## src/rtl/logic_unit_pipe.sv

```systemverilog
// logic_unit_pipe: two-stage valid/ready pipeline computing a bitwise logic
// function of two operands, plus registered zero/neg/parity flags and a
// count of delivered results.
module logic_unit_pipe #(
    parameter int WIDTH = 16,
    parameter int CNTW  = 16
) (
    input  logic             clk,
    input  logic             rst_n,
    input  logic             in_valid,
    output logic             in_ready,
    input  logic [2:0]       op,
    input  logic [WIDTH-1:0] a,
    input  logic [WIDTH-1:0] b,
    output logic             out_valid,
    input  logic             out_ready,
    output logic [WIDTH-1:0] x,
    output logic             zero,
    output logic             neg,
    output logic             parity,
    output logic [CNTW-1:0]  count
);

    // Bitwise operation selected by the 3-bit opcode; B is ignored for ~A.
    function automatic logic [WIDTH-1:0] logic_op(
        input logic [2:0]       f,
        input logic [WIDTH-1:0] l,
        input logic [WIDTH-1:0] r
    );
        logic [WIDTH-1:0] res;
        case (f)
            3'b000:  res = l & r;
            3'b001:  res = l | r;
            3'b010:  res = l ^ r;
            3'b011:  res = ~(l & r);
            3'b100:  res = ~(l | r);
            3'b101:  res = ~(l ^ r);
            3'b110:  res = l & ~r;
            default: res = ~l;
        endcase
        return res;
    endfunction

    // Stage 1 holding registers
    logic             s1_v;
    logic [2:0]       op_p1;
    logic [WIDTH-1:0] a_p1;
    logic [WIDTH-1:0] b_p1;

    logic             s2_rdy;
    logic             in_fire;
    logic             s1_adv;
    logic             out_fire;
    logic [WIDTH-1:0] res_p1;

    // Ready chain and transfer strobes; S2 frees up in the same cycle it drains.
    always_comb begin
        s2_rdy   = !out_valid || out_ready;
        in_ready = !s1_v || s2_rdy;
        in_fire  = in_valid && in_ready;
        s1_adv   = s1_v && s2_rdy;
        out_fire = out_valid && out_ready;
        res_p1   = logic_op(op_p1, a_p1, b_p1);
    end

    // ---- stage 1: capture operands on input transfer ----
    // S1 valid flag: refilled (or emptied) whenever S1 is free or advancing.
    always_ff @(posedge clk or negedge rst_n) begin
        if (!rst_n) begin
            s1_v <= 1'b0;
        end else if (in_ready) begin
            s1_v <= in_valid;
        end
    end

    // S1 data: loaded only on an accepted beat, so op changes elsewhere are ignored.
    always_ff @(posedge clk) begin
        if (in_fire) begin
            op_p1 <= op;
            a_p1  <= a;
            b_p1  <= b;
        end
    end

    // ---- stage 2: result and flags, held while the consumer stalls ----
    // S2 valid flag follows S1 whenever S2 can accept.
    always_ff @(posedge clk or negedge rst_n) begin
        if (!rst_n) begin
            out_valid <= 1'b0;
        end else if (s2_rdy) begin
            out_valid <= s1_v;
        end
    end

    // S2 result and flags, reset to the all-zero result's flag values.
    always_ff @(posedge clk or negedge rst_n) begin
        if (!rst_n) begin
            x      <= '0;
            zero   <= 1'b1;
            neg    <= 1'b0;
            parity <= 1'b0;
        end else if (s1_adv) begin
            x      <= res_p1;
            zero   <= (res_p1 == '0);
            neg    <= res_p1[WIDTH-1];
            parity <= ^res_p1;
        end
    end

    // Delivered-result counter, wrapping naturally at 2^CNTW.
    always_ff @(posedge clk or negedge rst_n) begin
        if (!rst_n) begin
            count <= '0;
        end else if (out_fire) begin
            count <= count + {{(CNTW-1){1'b0}}, 1'b1};
        end
    end

endmodule
```

## config.mk

```make
export PLATFORM = ihp-sg13g2
export DESIGN_NAME = logic_unit_pipe
export DESIGN_NICKNAME = d
export VERILOG_FILES = /design/src/rtl/logic_unit_pipe.sv
export SDC_FILE = /design/constraint.sdc
export NUM_CORES = 1
export LEC_CHECK = 0
export BUFFER_PORTS_ARGS = -buffer_cell sg13g2_buf_2
export CELL_PAD_IN_SITES_DETAIL_PLACEMENT = 2
export CELL_PAD_IN_SITES_GLOBAL_PLACEMENT = 2
export CORE_ASPECT_RATIO = 0.9
export CORE_MARGIN = 20
export CORE_UTILIZATION = 39
export CTS_CLUSTER_DIAMETER = 150
export DETAILED_ROUTE_END_ITERATION = 6
export PLACE_DENSITY = 0.92
export SYNTH_ARGS = -nofsm -noshare
export SYNTH_HDL_FRONTEND = slang
export SYNTH_SLANG_ARGS = --single-unit
export TNS_END_PERCENT = 1
```

## constraint.sdc

```tcl
create_clock -name clk -period 2.2 [get_ports clk]
set_clock_uncertainty 0.2 [all_clocks]
set_input_delay 0.33 -clock clk [delete_from_list [all_inputs] [get_ports clk]]
set_output_delay 0.33 -clock clk [all_outputs]
set_load 0.03 [all_outputs]
```

==> run_summary.xml, run 1 <==
<?xml version="1.0" encoding="UTF-8"?>
<metrics>
  <group name="route">
    <metric name="dr.pass1.iters" unit="">4</metric>
    <metric name="dr.first_iter.drc_count" unit="">121</metric>
    <metric name="drt_drc_violations_left" unit="">0</metric>
    <metric name="wl" unit="mm">16.01</metric>
    <metric name="detail_route.wl_per_cell" unit="um">30.27</metric>
    <metric name="dr_total_vias" unit="">3193</metric>
    <metric name="drtAntennaViolNets" unit="">0</metric>
    <metric name="post_drt_via_cell_ratio" unit="">6.036</metric>
  </group>
  <group name="logic_synthesis">
    <metric name="synth_common_cells" unit="">71 x sg13g2_dfrbpq_1, 51 x sg13g2_mux2_1, 48 x sg13g2_a21o_1</metric>
    <metric name="number_of_warnings_reported_in_the_yosys_synthesis_log" unit="">1</metric>
    <metric name="synth_most_common_cell" unit="">sg13g2_dfrbpq_1</metric>
    <metric name="main_synth_ff_type" unit="">sg13g2_dfrbpq_1</metric>
    <metric name="post_synth_main_area_contributors" unit="">sg13g2_dfrbpq_1 46%, sg13g2_mux2_1 12%, sg13g2_a21o_1 8.1%, sg13g2_xnor2_1 7.7%, sg13g2_a221oi_1 3.1%</metric>
    <metric name="synth_sequential_area_ratio" unit="">0.4616</metric>
    <metric name="netlist.area_leader.share" unit="">0.4616</metric>
    <metric name="synth_top_area_cell" unit="">sg13g2_dfrbpq_1</metric>
    <metric name="avgSynthCellArea" unit="um^2">19.27</metric>
    <metric name="post_synth_instance_area" unit="um^2">7535</metric>
    <metric name="flop_and_latch_count_out_of_synthesis" unit="">71</metric>
    <metric name="netlist-cell-type-count" unit="">27</metric>
    <metric name="synthesis.instances" unit="">391</metric>
  </group>
  <group name="floorplan">
    <metric name="die_h" unit="um">171.9</metric>
    <metric name="initial_core_util" unit="">0.4018</metric>
    <metric name="fp.coreArea" unit="um^2">18750</metric>
    <metric name="taps" unit="">0</metric>
    <metric name="die_x" unit="um">186.5</metric>
    <metric name="dieArea" unit="um^2">32060</metric>
    <metric name="num_io_pins" unit="">76</metric>
    <metric name="row_count" unit="">34</metric>
  </group>
  <group name="clock_tree">
    <metric name="cts.sink_count" unit="">71</metric>
    <metric name="cts_tree" unit="">done</metric>
    <metric name="clock-root-buffer" unit="">sg13g2_buf_8</metric>
    <metric name="clk-insertion-delay-late" unit="ns">0.30</metric>
    <metric name="htreeDepth" unit="">4</metric>
    <metric name="post_cts_resized" unit="">0</metric>
    <metric name="maximum_buffer_depth_of_the_clock_tree" unit="">2</metric>
    <metric name="path_clk_slew" unit="ns">0.03</metric>
    <metric name="numCtsBuffers" unit="">17</metric>
  </group>
  <group name="power_and_ir_drop">
    <metric name="sequentialPowerShare" unit="">0.447</metric>
    <metric name="leakage_power_total" unit="nW">658.8</metric>
    <metric name="power_report.internal_total" unit="mW">3.823</metric>
    <metric name="p_sw" unit="mW">1.368</metric>
    <metric name="power.switching_fraction" unit="">0.2634</metric>
    <metric name="power.share.clock" unit="">0.302</metric>
    <metric name="powerDensity" unit="nW/um^2">572.3</metric>
    <metric name="vdd.ir_drop.worst" unit="mV">9.907</metric>
    <metric name="combPwrFrac" unit="">0.251</metric>
  </group>
  <group name="global_routing">
    <metric name="grt_start_max_net_pins" unit="">17</metric>
    <metric name="antenna_found_initial" unit="">0</metric>
    <metric name="grt_remaining_overflow" unit="">0</metric>
    <metric name="gr-usage-all-layers" unit="">0.06780</metric>
    <metric name="grt_pass1_wl" unit="mm">24.42</metric>
    <metric name="number_of_global_route_vias_before_repair" unit="">3493</metric>
  </group>
  <group name="layout">
    <metric name="syn_to_final_growth" unit="%">20.37</metric>
    <metric name="layout-drive-gt1-share" unit="">0.1815</metric>
    <metric name="layout.nets" unit="">561</metric>
    <metric name="antenna_cell_count" unit="">0</metric>
    <metric name="fill_cells" unit="">1165</metric>
  </group>
  <group name="timing">
    <metric name="hold_violations" unit="">0</metric>
    <metric name="fanout_violations" unit="">1</metric>
    <metric name="layout_min_cycle_time" unit="ns">2.058</metric>
    <metric name="period_share" unit="">0.9353</metric>
    <metric name="grt_setup_unrepaired" unit="">no</metric>
    <metric name="fmaxAchievable" unit="MHz">486.0</metric>
    <metric name="setup-tns-final" unit="ns">0</metric>
    <metric name="finalSetupViolCount" unit="">0</metric>
    <metric name="timing.final.max_slew_violations" unit="">0</metric>
    <metric name="fin_hold_ws" unit="ns">0.02804</metric>
    <metric name="worst_max_slew_pin_slew" unit="ns">0.3418</metric>
    <metric name="worst_slew_margin_rel" unit="">0.8637</metric>
  </group>
  <group name="setup_path">
    <metric name="endpoint_kind" unit="">flip-flop</metric>
    <metric name="crit_path_launch_type" unit="">flip-flop</metric>
    <metric name="critical-path-slowest-cell" unit="">sg13g2_a221oi_1</metric>
    <metric name="crit_path_cell_chain" unit="">buf_1, buf_1, a21o_1, a21o_1, a221oi_1, xnor2_1, xnor2_1, xnor2_1, xnor2_1, o21ai_1</metric>
    <metric name="critical_path_peak_fanout" unit="">8</metric>
    <metric name="reg2reg_from" unit="">op_p1[0]</metric>
    <metric name="worst-endpoint-arrival" unit="ns">2.02</metric>
    <metric name="crit_path_max_incr_delay" unit="ns">0.31</metric>
    <metric name="startpoint_of_the_worst_setup_timing_path" unit="">op_p1[0]</metric>
    <metric name="critical_path_class" unit="">reg -&gt; reg</metric>
    <metric name="critical-path-top-cell-by-count" unit="">sg13g2_xnor2_1</metric>
    <metric name="required" unit="ns">2.16</metric>
    <metric name="r2r_slack" unit="ns">0.14</metric>
  </group>
  <group name="hold_path">
    <metric name="worst_hold_startpoint" unit="">b[3]</metric>
    <metric name="min-delay-path-class" unit="">in -&gt; reg</metric>
  </group>
  <group name="place">
    <metric name="io_buffers" unit="">75</metric>
    <metric name="dpl.hpwl" unit="mm">12.23</metric>
    <metric name="place.gp.congestion" unit="">0.4898</metric>
  </group>
  <group name="outcome">
    <metric name="outcome" unit="">finished, violations left</metric>
    <metric name="failing_checks" unit="">max-fanout violations</metric>
  </group>
  <group name="job">
    <metric name="maximum_capacitance_violations" unit="">0</metric>
  </group>
</metrics>
metal layers:
metal   GRT usage  routed length [um]  vias up
Metal5          0                   0        -
Metal4          0                 207        0
Metal3    0.09803                6434       38
Metal2     0.1830                9372     1487
Metal1          -                   -     1668
metrics by stage:
step                        util  total power [mW]  std cells  instance area, um^2  setup slack (ns)
after floorplan                -             3.269        425                 7782            0.4949
after global placement    0.4377             3.559        498                 8208            0.2306
after detailed placement  0.4377             3.629        498                 8208            0.1417
after CTS                 0.4811             5.226        525                 9023            0.1020
after global routing      0.4836             5.420        529                 9070           0.01336
final                     0.4836             5.191        529                 9070            0.1424
area by class of cell:
cell class	count	area, um^2	share of cell area
multi-input cells	276	3495	0.3853
flip-flops and latches	71	3478	0.3835
repair buffers	119	1034	0.1140
clock buffers	17	749.3	0.08262
tie cells	35	254.0	0.02801
clock inverters	9	48.99	0.005401
inverters	2	10.89	0.001200
cell usage in the layout, fill, tap and decap left out:
cell	count
sg13g2_or2_1	17
sg13g2_and3_1	2
sg13g2_a21oi_1	17
sg13g2_nand2b_1	19
sg13g2_and4_1	1
sg13g2_inv_1	11
sg13g2_buf_2	79
sg13g2_nor2_1	2
sg13g2_a221oi_1	16
sg13g2_nand4_1	3
sg13g2_buf_16	16
sg13g2_and2_1	2
sg13g2_nor3_1	17
sg13g2_xor2_1	7
sg13g2_nand3_1	4
sg13g2_a21o_1	48
sg13g2_nand3b_1	1
sg13g2_nor4_1	4
sg13g2_tiehi	35
sg13g2_buf_1	37
sg13g2_dlygate4sd3_1	3
sg13g2_dfrbpq_1	71
sg13g2_buf_8	1
sg13g2_nand2_1	8
sg13g2_xnor2_1	40
sg13g2_mux2_1	51
sg13g2_o21ai_1	17
logic make-up after synthesis:
family	synth area share
AO/OA/AOI/OAI	0.1527
XOR/XNOR	0.09054
buffers and inverters	0.07368
flip-flops	0.4616
multiplexers	0.1228
other	0.0009632
AND/OR/NAND/NOR	0.09776
worst max-delay path: cells and delay by family, from the launching register on:
kind	cells	cell delay (ns)
buffers and inverters	2	0.30
AO/OA/AOI/OAI	4	0.66
flip-flops	1	0.22
XOR/XNOR	4	0.55
power groups by stage:
stage	Clock [mW]	Sequential [mW]	Combinational (mW)
finish	1.57	2.32	1.30
global route	1.65	2.36	1.41
CTS	1.59	2.33	1.31
detailed placement	0	2.34	1.29
global placement	0	2.31	1.25
floorplan	0	2.43	0.840
flip-flops by register name, summed over array words and instances (netlist names), 3 cells and up:
signal,flops
b_p1,16
op_p1,3
a_p1,16
x,16
count,16
path summary, 6_finish.rpt:
| check | to | cells past startpoint |
|---|---|---|
| setup / recovery | parity | 10 |
| hold / removal | b_p1[3] | 2 |
| setup reg to reg | parity | 10 |
| hold reg to reg | count[10] | 1 |
| max in group asynchronous | x[0] | 3 |
| min in group asynchronous | count[15] | 1 |
repair_timing:
item,4_1_cts,5_1_grt
setup buffers,0,2
hold buffers,1,2
endpoints found under the hold margin,1,2
endpoints found under the setup margin,0,1
No activity file was read; power rests on OpenSTA's default activity.
==> inputs of run 2 (changes only) <==
==> constraint.sdc (replaced) <==
create_clock -name clk -period 2.2 [get_ports clk]
set_clock_uncertainty 0.2 [all_clocks]
set_input_delay 0.22 -clock clk [delete_from_list [all_inputs] [get_ports clk]]
set_output_delay 0.22 -clock clk [all_outputs]
set_load 0.03 [all_outputs]
==> run_summary.xml, run 2 (same netlist as run 1, synthesis figures left out) <==
<?xml version="1.0" encoding="UTF-8"?>
<metrics>
  <group name="outcome">
    <metric name="outcome" unit="">finished, violations left</metric>
    <metric name="failing_checks" unit="">max-fanout violations</metric>
  </group>
  <group name="layout">
    <metric name="instances_no_fill" unit="">572</metric>
    <metric name="layout_common_cells" unit="">82 x sg13g2_buf_2, 70 x sg13g2_dfrbpq_1, 51 x sg13g2_mux2_1, 48 x sg13g2_a21o_1, 41 x sg13g2_buf_1</metric>
    <metric name="syn_to_final_growth" unit="%">28.94</metric>
    <metric name="antenna_cell_count" unit="">0</metric>
    <metric name="fill_cells" unit="">1111</metric>
    <metric name="layout.nets" unit="">604</metric>
    <metric name="most_common_cell_after_layout_fill_and_taps_aside" unit="">sg13g2_buf_2</metric>
    <metric name="layout-drive-gt1-share" unit="">0.1783</metric>
    <metric name="final_design_area_no_fill" unit="um^2">9716</metric>
  </group>
  <group name="setup_path">
    <metric name="reg2reg_from" unit="">op_p1[2]</metric>
    <metric name="crit_path_launch_type" unit="">flip-flop</metric>
    <metric name="critical_path_peak_fanout" unit="">8</metric>
    <metric name="worst-endpoint-arrival" unit="ns">2.05</metric>
    <metric name="critical_path_class" unit="">reg -&gt; reg</metric>
    <metric name="endpoint_kind" unit="">flip-flop</metric>
    <metric name="startpoint_of_the_worst_setup_timing_path" unit="">op_p1[2]</metric>
    <metric name="required" unit="ns">2.16</metric>
  </group>
  <group name="power_and_ir_drop">
    <metric name="powerDensity" unit="nW/um^2">552.8</metric>
    <metric name="vdd.ir_drop.worst" unit="mV">9.467</metric>
    <metric name="leakage_power_total" unit="nW">636.6</metric>
  </group>
  <group name="clock_tree">
    <metric name="cts_tree" unit="">done</metric>
    <metric name="cts.sink_count" unit="">71</metric>
    <metric name="path_clk_slew" unit="ns">0.03</metric>
    <metric name="htreeDepth" unit="">4</metric>
    <metric name="clock-root-buffer" unit="">sg13g2_buf_8</metric>
    <metric name="clk-insertion-delay-late" unit="ns">0.29</metric>
    <metric name="maximum_buffer_depth_of_the_clock_tree" unit="">2</metric>
    <metric name="numCtsBuffers" unit="">17</metric>
  </group>
  <group name="route">
    <metric name="dr.first_iter.drc_count" unit="">235</metric>
    <metric name="wl" unit="mm">20.08</metric>
    <metric name="dr_total_vias" unit="">3629</metric>
    <metric name="detail_route.wl_per_cell" unit="um">35.10</metric>
    <metric name="wl_metal4" unit="mm">1.093</metric>
    <metric name="detailroute.wirelength.metal3" unit="mm">7.615</metric>
    <metric name="drt_drc_violations_left" unit="">0</metric>
    <metric name="post_drt_via_cell_ratio" unit="">6.344</metric>
    <metric name="dr.pass1.iters" unit="">4</metric>
    <metric name="wl_metal2" unit="mm">11.37</metric>
    <metric name="drtAntennaViolNets" unit="">0</metric>
  </group>
  <group name="timing">
    <metric name="worst_slew_margin_rel" unit="">0.8566</metric>
    <metric name="timing.final.max_slew_violations" unit="">0</metric>
    <metric name="finalSetupViolCount" unit="">0</metric>
    <metric name="period_share" unit="">0.9494</metric>
    <metric name="worst_max_slew_pin_slew" unit="ns">0.3595</metric>
    <metric name="layout_min_cycle_time" unit="ns">2.089</metric>
    <metric name="fmaxAchievable" unit="MHz">478.8</metric>
    <metric name="fanout_violations" unit="">1</metric>
    <metric name="hold_violations" unit="">0</metric>
  </group>
  <group name="global_routing">
    <metric name="grt_pass1_wl" unit="mm">29.48</metric>
    <metric name="antenna_found_initial" unit="">0</metric>
    <metric name="number_of_global_route_vias_before_repair" unit="">3873</metric>
    <metric name="gr-usage-all-layers" unit="">0.08384</metric>
    <metric name="grt_remaining_overflow" unit="">0</metric>
    <metric name="grt_start_max_net_pins" unit="">17</metric>
  </group>
  <group name="hold_path">
    <metric name="worst_hold_startpoint" unit="">zero</metric>
    <metric name="min-delay-path-class" unit="">reg -&gt; reg</metric>
  </group>
  <group name="place">
    <metric name="place.gp.congestion" unit="">0.4899</metric>
    <metric name="io_buffers" unit="">75</metric>
    <metric name="dpl.hpwl" unit="mm">12.45</metric>
    <metric name="dpl_cell_area" unit="um^2">8237</metric>
    <metric name="place_inst" unit="">502</metric>
  </group>
  <group name="floorplan">
    <metric name="die_x" unit="um">186.5</metric>
    <metric name="row_count" unit="">34</metric>
    <metric name="fp.coreArea" unit="um^2">18750</metric>
    <metric name="initial_core_util" unit="">0.4018</metric>
    <metric name="num_io_pins" unit="">76</metric>
    <metric name="taps" unit="">0</metric>
    <metric name="dieArea" unit="um^2">32060</metric>
    <metric name="die_h" unit="um">171.9</metric>
  </group>
  <group name="job">
    <metric name="maximum_capacitance_violations" unit="">0</metric>
  </group>
</metrics>
==> run 2: worst max-delay path: stages, from the launching register on <==
cell	delay [ns]
sg13g2_dfrbpq_1	0.23
sg13g2_buf_1	0.16
sg13g2_buf_2	0.16
sg13g2_a21o_1	0.13
sg13g2_a21o_1	0.13
sg13g2_a221oi_1	0.17
sg13g2_buf_2	0.15
sg13g2_xnor2_1	0.13
sg13g2_xnor2_1	0.18
sg13g2_xnor2_1	0.13
sg13g2_xnor2_1	0.11
sg13g2_o21ai_1	0.07
==> run 2: area by class of cell <==
cell class                      count  area (um^2)  area share
Multi-Input combinational cell    276         3496      0.3599
Sequential cell                    71         3480      0.3582
Timing Repair Buffer              162         1677      0.1725
Clock buffer                       17        749.3     0.07712
Tie cell                           35        254.0     0.02614
Clock inverter                      9        48.99    0.005042
Inverter                            2        10.89    0.001120
==> run 2: final timing paths <==
check	to	slack (ns)	cells past startpoint
max reg2reg	parity	0.11	11
max	parity	0.11	11
min in group asynchronous	x[1]	0.32	2
min	zero	0.09	2
min reg2reg	zero	0.09	2
max in group asynchronous	s1_v	0.97	4
==> run 2: where the power goes <==
part           internal [mW]  switching, mW
sequential              2.12          0.222
combinational          0.652          0.783
clock                   1.10          0.493
total                   3.87           1.50
==> run 2: stage by stage <==
step,setup TNS [ns],util,hold slack [ns],power [mW],setup slack (ns)
after floorplan,0,-,0.07348,3.269,0.4949
after global placement,0,0.4392,0.06951,3.566,0.1515
after detailed placement,0,0.4392,0.08444,3.637,0.02477
after CTS,0,0.5158,0.09204,5.315,0.01312
after global routing,-0.07964,0.5181,0.1006,5.599,-0.07964
final,0,0.5181,0.08757,5.371,0.1113
==> run 2: metal layers <==
| layer | vias to the layer above | GRT usage | part of all wire |
|---|---|---|---|
| Metal1 | 1753 | - | - |
| Metal2 | 1755 | 0.2350 | 0.57 |
| Metal3 | 121 | 0.1106 | 0.38 |
| Metal4 | 0 | 0.004977 | 0.054 |
| Metal5 | - | 0 | 0 |
==> run 2: what timing repair did <==
item,4_1_cts,5_1_grt
endpoints found under the hold margin,43,0
endpoints found under the setup margin,1,2
hold buffers,38,0
resized for setup,0,6
pin swaps,1,6
setup buffers,2,4
==> inputs of run 3 (changes only) <==
--- a/config.mk
+++ b/config.mk
@@ -8,7 +8,6 @@
 export BUFFER_PORTS_ARGS = -buffer_cell sg13g2_buf_2
 export CELL_PAD_IN_SITES_DETAIL_PLACEMENT = 2
 export CELL_PAD_IN_SITES_GLOBAL_PLACEMENT = 2
-export CORE_ASPECT_RATIO = 0.9
 export CORE_MARGIN = 20
 export CORE_UTILIZATION = 39
 export CTS_CLUSTER_DIAMETER = 150
==> run_summary.xml, run 3 (same netlist as run 1, synthesis figures left out) <==
<?xml version="1.0" encoding="UTF-8"?>
<metrics>
  <group name="setup_path">
    <metric name="rr_endpoint" unit="">parity</metric>
    <metric name="worst-endpoint-arrival" unit="ns">2.05</metric>
    <metric name="endpoint_kind" unit="">flip-flop</metric>
    <metric name="reg2reg_from" unit="">op_p1[2]</metric>
    <metric name="critical_path_peak_fanout" unit="">7</metric>
    <metric name="critical_path.n_buffers_inverters" unit="">2</metric>
    <metric name="crit_path_max_incr_delay" unit="ns">0.30</metric>
    <metric name="crit_path_launch_type" unit="">flip-flop</metric>
    <metric name="worstSetupPathDepth" unit="">10</metric>
    <metric name="worst-r2r-cell-count" unit="">10</metric>
    <metric name="startpoint_of_the_worst_setup_timing_path" unit="">op_p1[2]</metric>
    <metric name="critical-path-top-cell-by-count" unit="">sg13g2_xnor2_1</metric>
    <metric name="required" unit="ns">2.15</metric>
    <metric name="critical_path_class" unit="">reg -&gt; reg</metric>
    <metric name="crit_path_cell_chain" unit="">buf_1, buf_1, a21o_1, a21o_1, a221oi_1, xnor2_1, xnor2_1, xnor2_1, xnor2_1, o21ai_1</metric>
    <metric name="r2r_slack" unit="ns">0.10</metric>
    <metric name="setup.worst_path.end" unit="">parity</metric>
    <metric name="critical-path-slowest-cell" unit="">sg13g2_a221oi_1</metric>
    <metric name="timing.critical_path.max_delay_family" unit="">compound AO/OA/AOI/OAI gates</metric>
  </group>
  <group name="layout">
    <metric name="layout_common_cells" unit="">82 x sg13g2_buf_2, 69 x sg13g2_dfrbpq_1, 51 x sg13g2_mux2_1, 48 x sg13g2_a21o_1, 40 x sg13g2_xnor2_1</metric>
    <metric name="syn_to_final_growth" unit="%">29.42</metric>
    <metric name="antenna_cell_count" unit="">0</metric>
    <metric name="layout.nets" unit="">599</metric>
    <metric name="final_util" unit="">0.5166</metric>
    <metric name="fill_cells" unit="">1128</metric>
    <metric name="most_common_cell_after_layout_fill_and_taps_aside" unit="">sg13g2_buf_2</metric>
    <metric name="layout-drive-gt1-share" unit="">0.1887</metric>
    <metric name="final_design_area_no_fill" unit="um^2">9752</metric>
  </group>
  <group name="timing">
    <metric name="fin_hold_ws" unit="ns">0.08191</metric>
    <metric name="fanout_violations" unit="">1</metric>
    <metric name="finalSetupViolCount" unit="">0</metric>
    <metric name="timing.final.max_slew_violations" unit="">0</metric>
    <metric name="worst_slew_margin_rel" unit="">0.8462</metric>
    <metric name="period_share" unit="">0.9528</metric>
    <metric name="fmaxAchievable" unit="MHz">477.0</metric>
    <metric name="worst_max_slew_pin_slew" unit="ns">0.3857</metric>
    <metric name="hold_violations" unit="">0</metric>
    <metric name="layout_min_cycle_time" unit="ns">2.096</metric>
  </group>
  <group name="floorplan">
    <metric name="row_count" unit="">36</metric>
    <metric name="initial_core_util" unit="">0.3992</metric>
    <metric name="num_io_pins" unit="">76</metric>
    <metric name="die_x" unit="um">179</metric>
    <metric name="taps" unit="">0</metric>
    <metric name="dieArea" unit="um^2">32040</metric>
    <metric name="die_h" unit="um">179</metric>
    <metric name="fp.coreArea" unit="um^2">18880</metric>
  </group>
  <group name="place">
    <metric name="dpl_cell_area" unit="um^2">8248</metric>
    <metric name="dpl.hpwl" unit="mm">13.04</metric>
    <metric name="place.gp.congestion" unit="">0.4801</metric>
    <metric name="io_buffers" unit="">75</metric>
  </group>
  <group name="clock_tree">
    <metric name="path_clk_slew" unit="ns">0.03</metric>
    <metric name="cts_tree" unit="">done</metric>
    <metric name="cts.sink_count" unit="">71</metric>
    <metric name="clk-insertion-delay-late" unit="ns">0.29</metric>
    <metric name="numCtsBuffers" unit="">17</metric>
    <metric name="maximum_buffer_depth_of_the_clock_tree" unit="">2</metric>
    <metric name="htreeDepth" unit="">4</metric>
    <metric name="clock-root-buffer" unit="">sg13g2_buf_8</metric>
  </group>
  <group name="route">
    <metric name="wl" unit="mm">21.24</metric>
    <metric name="post_drt_via_cell_ratio" unit="">6.610</metric>
    <metric name="dr_total_vias" unit="">3748</metric>
    <metric name="dr.first_iter.drc_count" unit="">318</metric>
    <metric name="wl_metal4" unit="um">997</metric>
    <metric name="drtAntennaViolNets" unit="">0</metric>
    <metric name="dr.pass1.iters" unit="">4</metric>
    <metric name="detail_route.wl_per_cell" unit="um">37.46</metric>
    <metric name="drt_drc_violations_left" unit="">0</metric>
    <metric name="detailroute.wirelength.metal3" unit="mm">7.431</metric>
    <metric name="wl_metal2" unit="mm">12.79</metric>
  </group>
  <group name="outcome">
    <metric name="failing_checks" unit="">max-fanout violations</metric>
    <metric name="outcome" unit="">finished, violations left</metric>
  </group>
  <group name="global_routing">
    <metric name="grt_remaining_overflow" unit="">0</metric>
    <metric name="antenna_found_initial" unit="">0</metric>
    <metric name="gr-usage-all-layers" unit="">0.09111</metric>
    <metric name="number_of_global_route_vias_before_repair" unit="">3981</metric>
    <metric name="grt_start_max_net_pins" unit="">17</metric>
    <metric name="grt_pass1_wl" unit="mm">31.63</metric>
  </group>
  <group name="job">
    <metric name="maximum_capacitance_violations" unit="">0</metric>
  </group>
  <group name="power_and_ir_drop">
    <metric name="leakage_power_total" unit="nW">642.1</metric>
    <metric name="vdd.ir_drop.worst" unit="mV">14.72</metric>
    <metric name="combPwrFrac" unit="">0.273</metric>
    <metric name="power.switching_fraction" unit="">0.2798</metric>
    <metric name="power_report.internal_total" unit="mW">3.883</metric>
    <metric name="powerDensity" unit="nW/um^2">552.9</metric>
    <metric name="sequentialPowerShare" unit="">0.436</metric>
    <metric name="power.share.clock" unit="">0.290</metric>
    <metric name="p_sw" unit="mW">1.509</metric>
  </group>
  <group name="hold_path">
    <metric name="min-delay-path-class" unit="">reg -&gt; reg</metric>
  </group>
</metrics>
run 3: cell count changes in the layout (fill, tap and decap cells not counted), sizes merged:
cell / before / now
buf: 141 / 135
dlygate4sd3: 38 / 39
run 3: worst min path at each step:
| stage | startpoint | endpoint | slack, ns | depth (start not counted) |
|---|---|---|---|---|
| after floorplan | s1_v | out_valid | 0.07 | 1 |
| after global placement | count[15] | count[15] | 0.07 | 1 |
| after detailed placement | count[15] | count[15] | 0.08 | 1 |
| after CTS | count[15] | count[15] | 0.09 | 1 |
| after global routing | count[15] | count[15] | 0.1 | 1 |
| final | count[15] | count[15] | 0.08 | 1 |
run 3: power by group through the flow:
stage                     Combinational, mW  Clock (mW)  Sequential, mW
final                                  1.47        1.57            2.35
after floorplan                       0.840           0            2.43
after global placement                 1.27           0            2.32
after detailed placement               1.32           0            2.34
after CTS                              1.41        1.59            2.34
after global routing                   1.57        1.64            2.39
run 3: cell type report:
type | count | area, um^2 | area share
clock inverter | 9 | 48.99 | 0.005023
multi-input combinational | 276 | 3495 | 0.3583
inverter | 2 | 10.89 | 0.001116
clock buffer | 17 | 749.3 | 0.07684
sequential | 71 | 3482 | 0.3570
tie | 35 | 254.0 | 0.02605
timing repair buffer | 157 | 1713 | 0.1756
run 3: metrics by stage:
step	cells	setup WS [ns]	TNS, ns	total power [mW]
floorplan	425	0.4949	0	3.269
global placement	499	0.2541	0	3.585
detailed placement	499	0.1417	0	3.663
CTS	564	0.03464	0	5.344
global route	567	-0.02625	-0.02625	5.597
finish	567	0.1038	0	5.393
run 3: layer usage:
layer,share of wire,vias to the layer above,GRT usage
Metal1,-,1746,-
Metal2,0.60,1888,0.2643
Metal3,0.35,111,0.1127
Metal4,0.047,3,0.006289
Metal5,0.0011,-,0
run 3: what timing repair did:
item	in CTS	in global routing
setup buffers	0	3
hold buffers	39	0
hold endpoints to repair	43	0
setup endpoints to repair	0	2
gates resized for setup	0	14
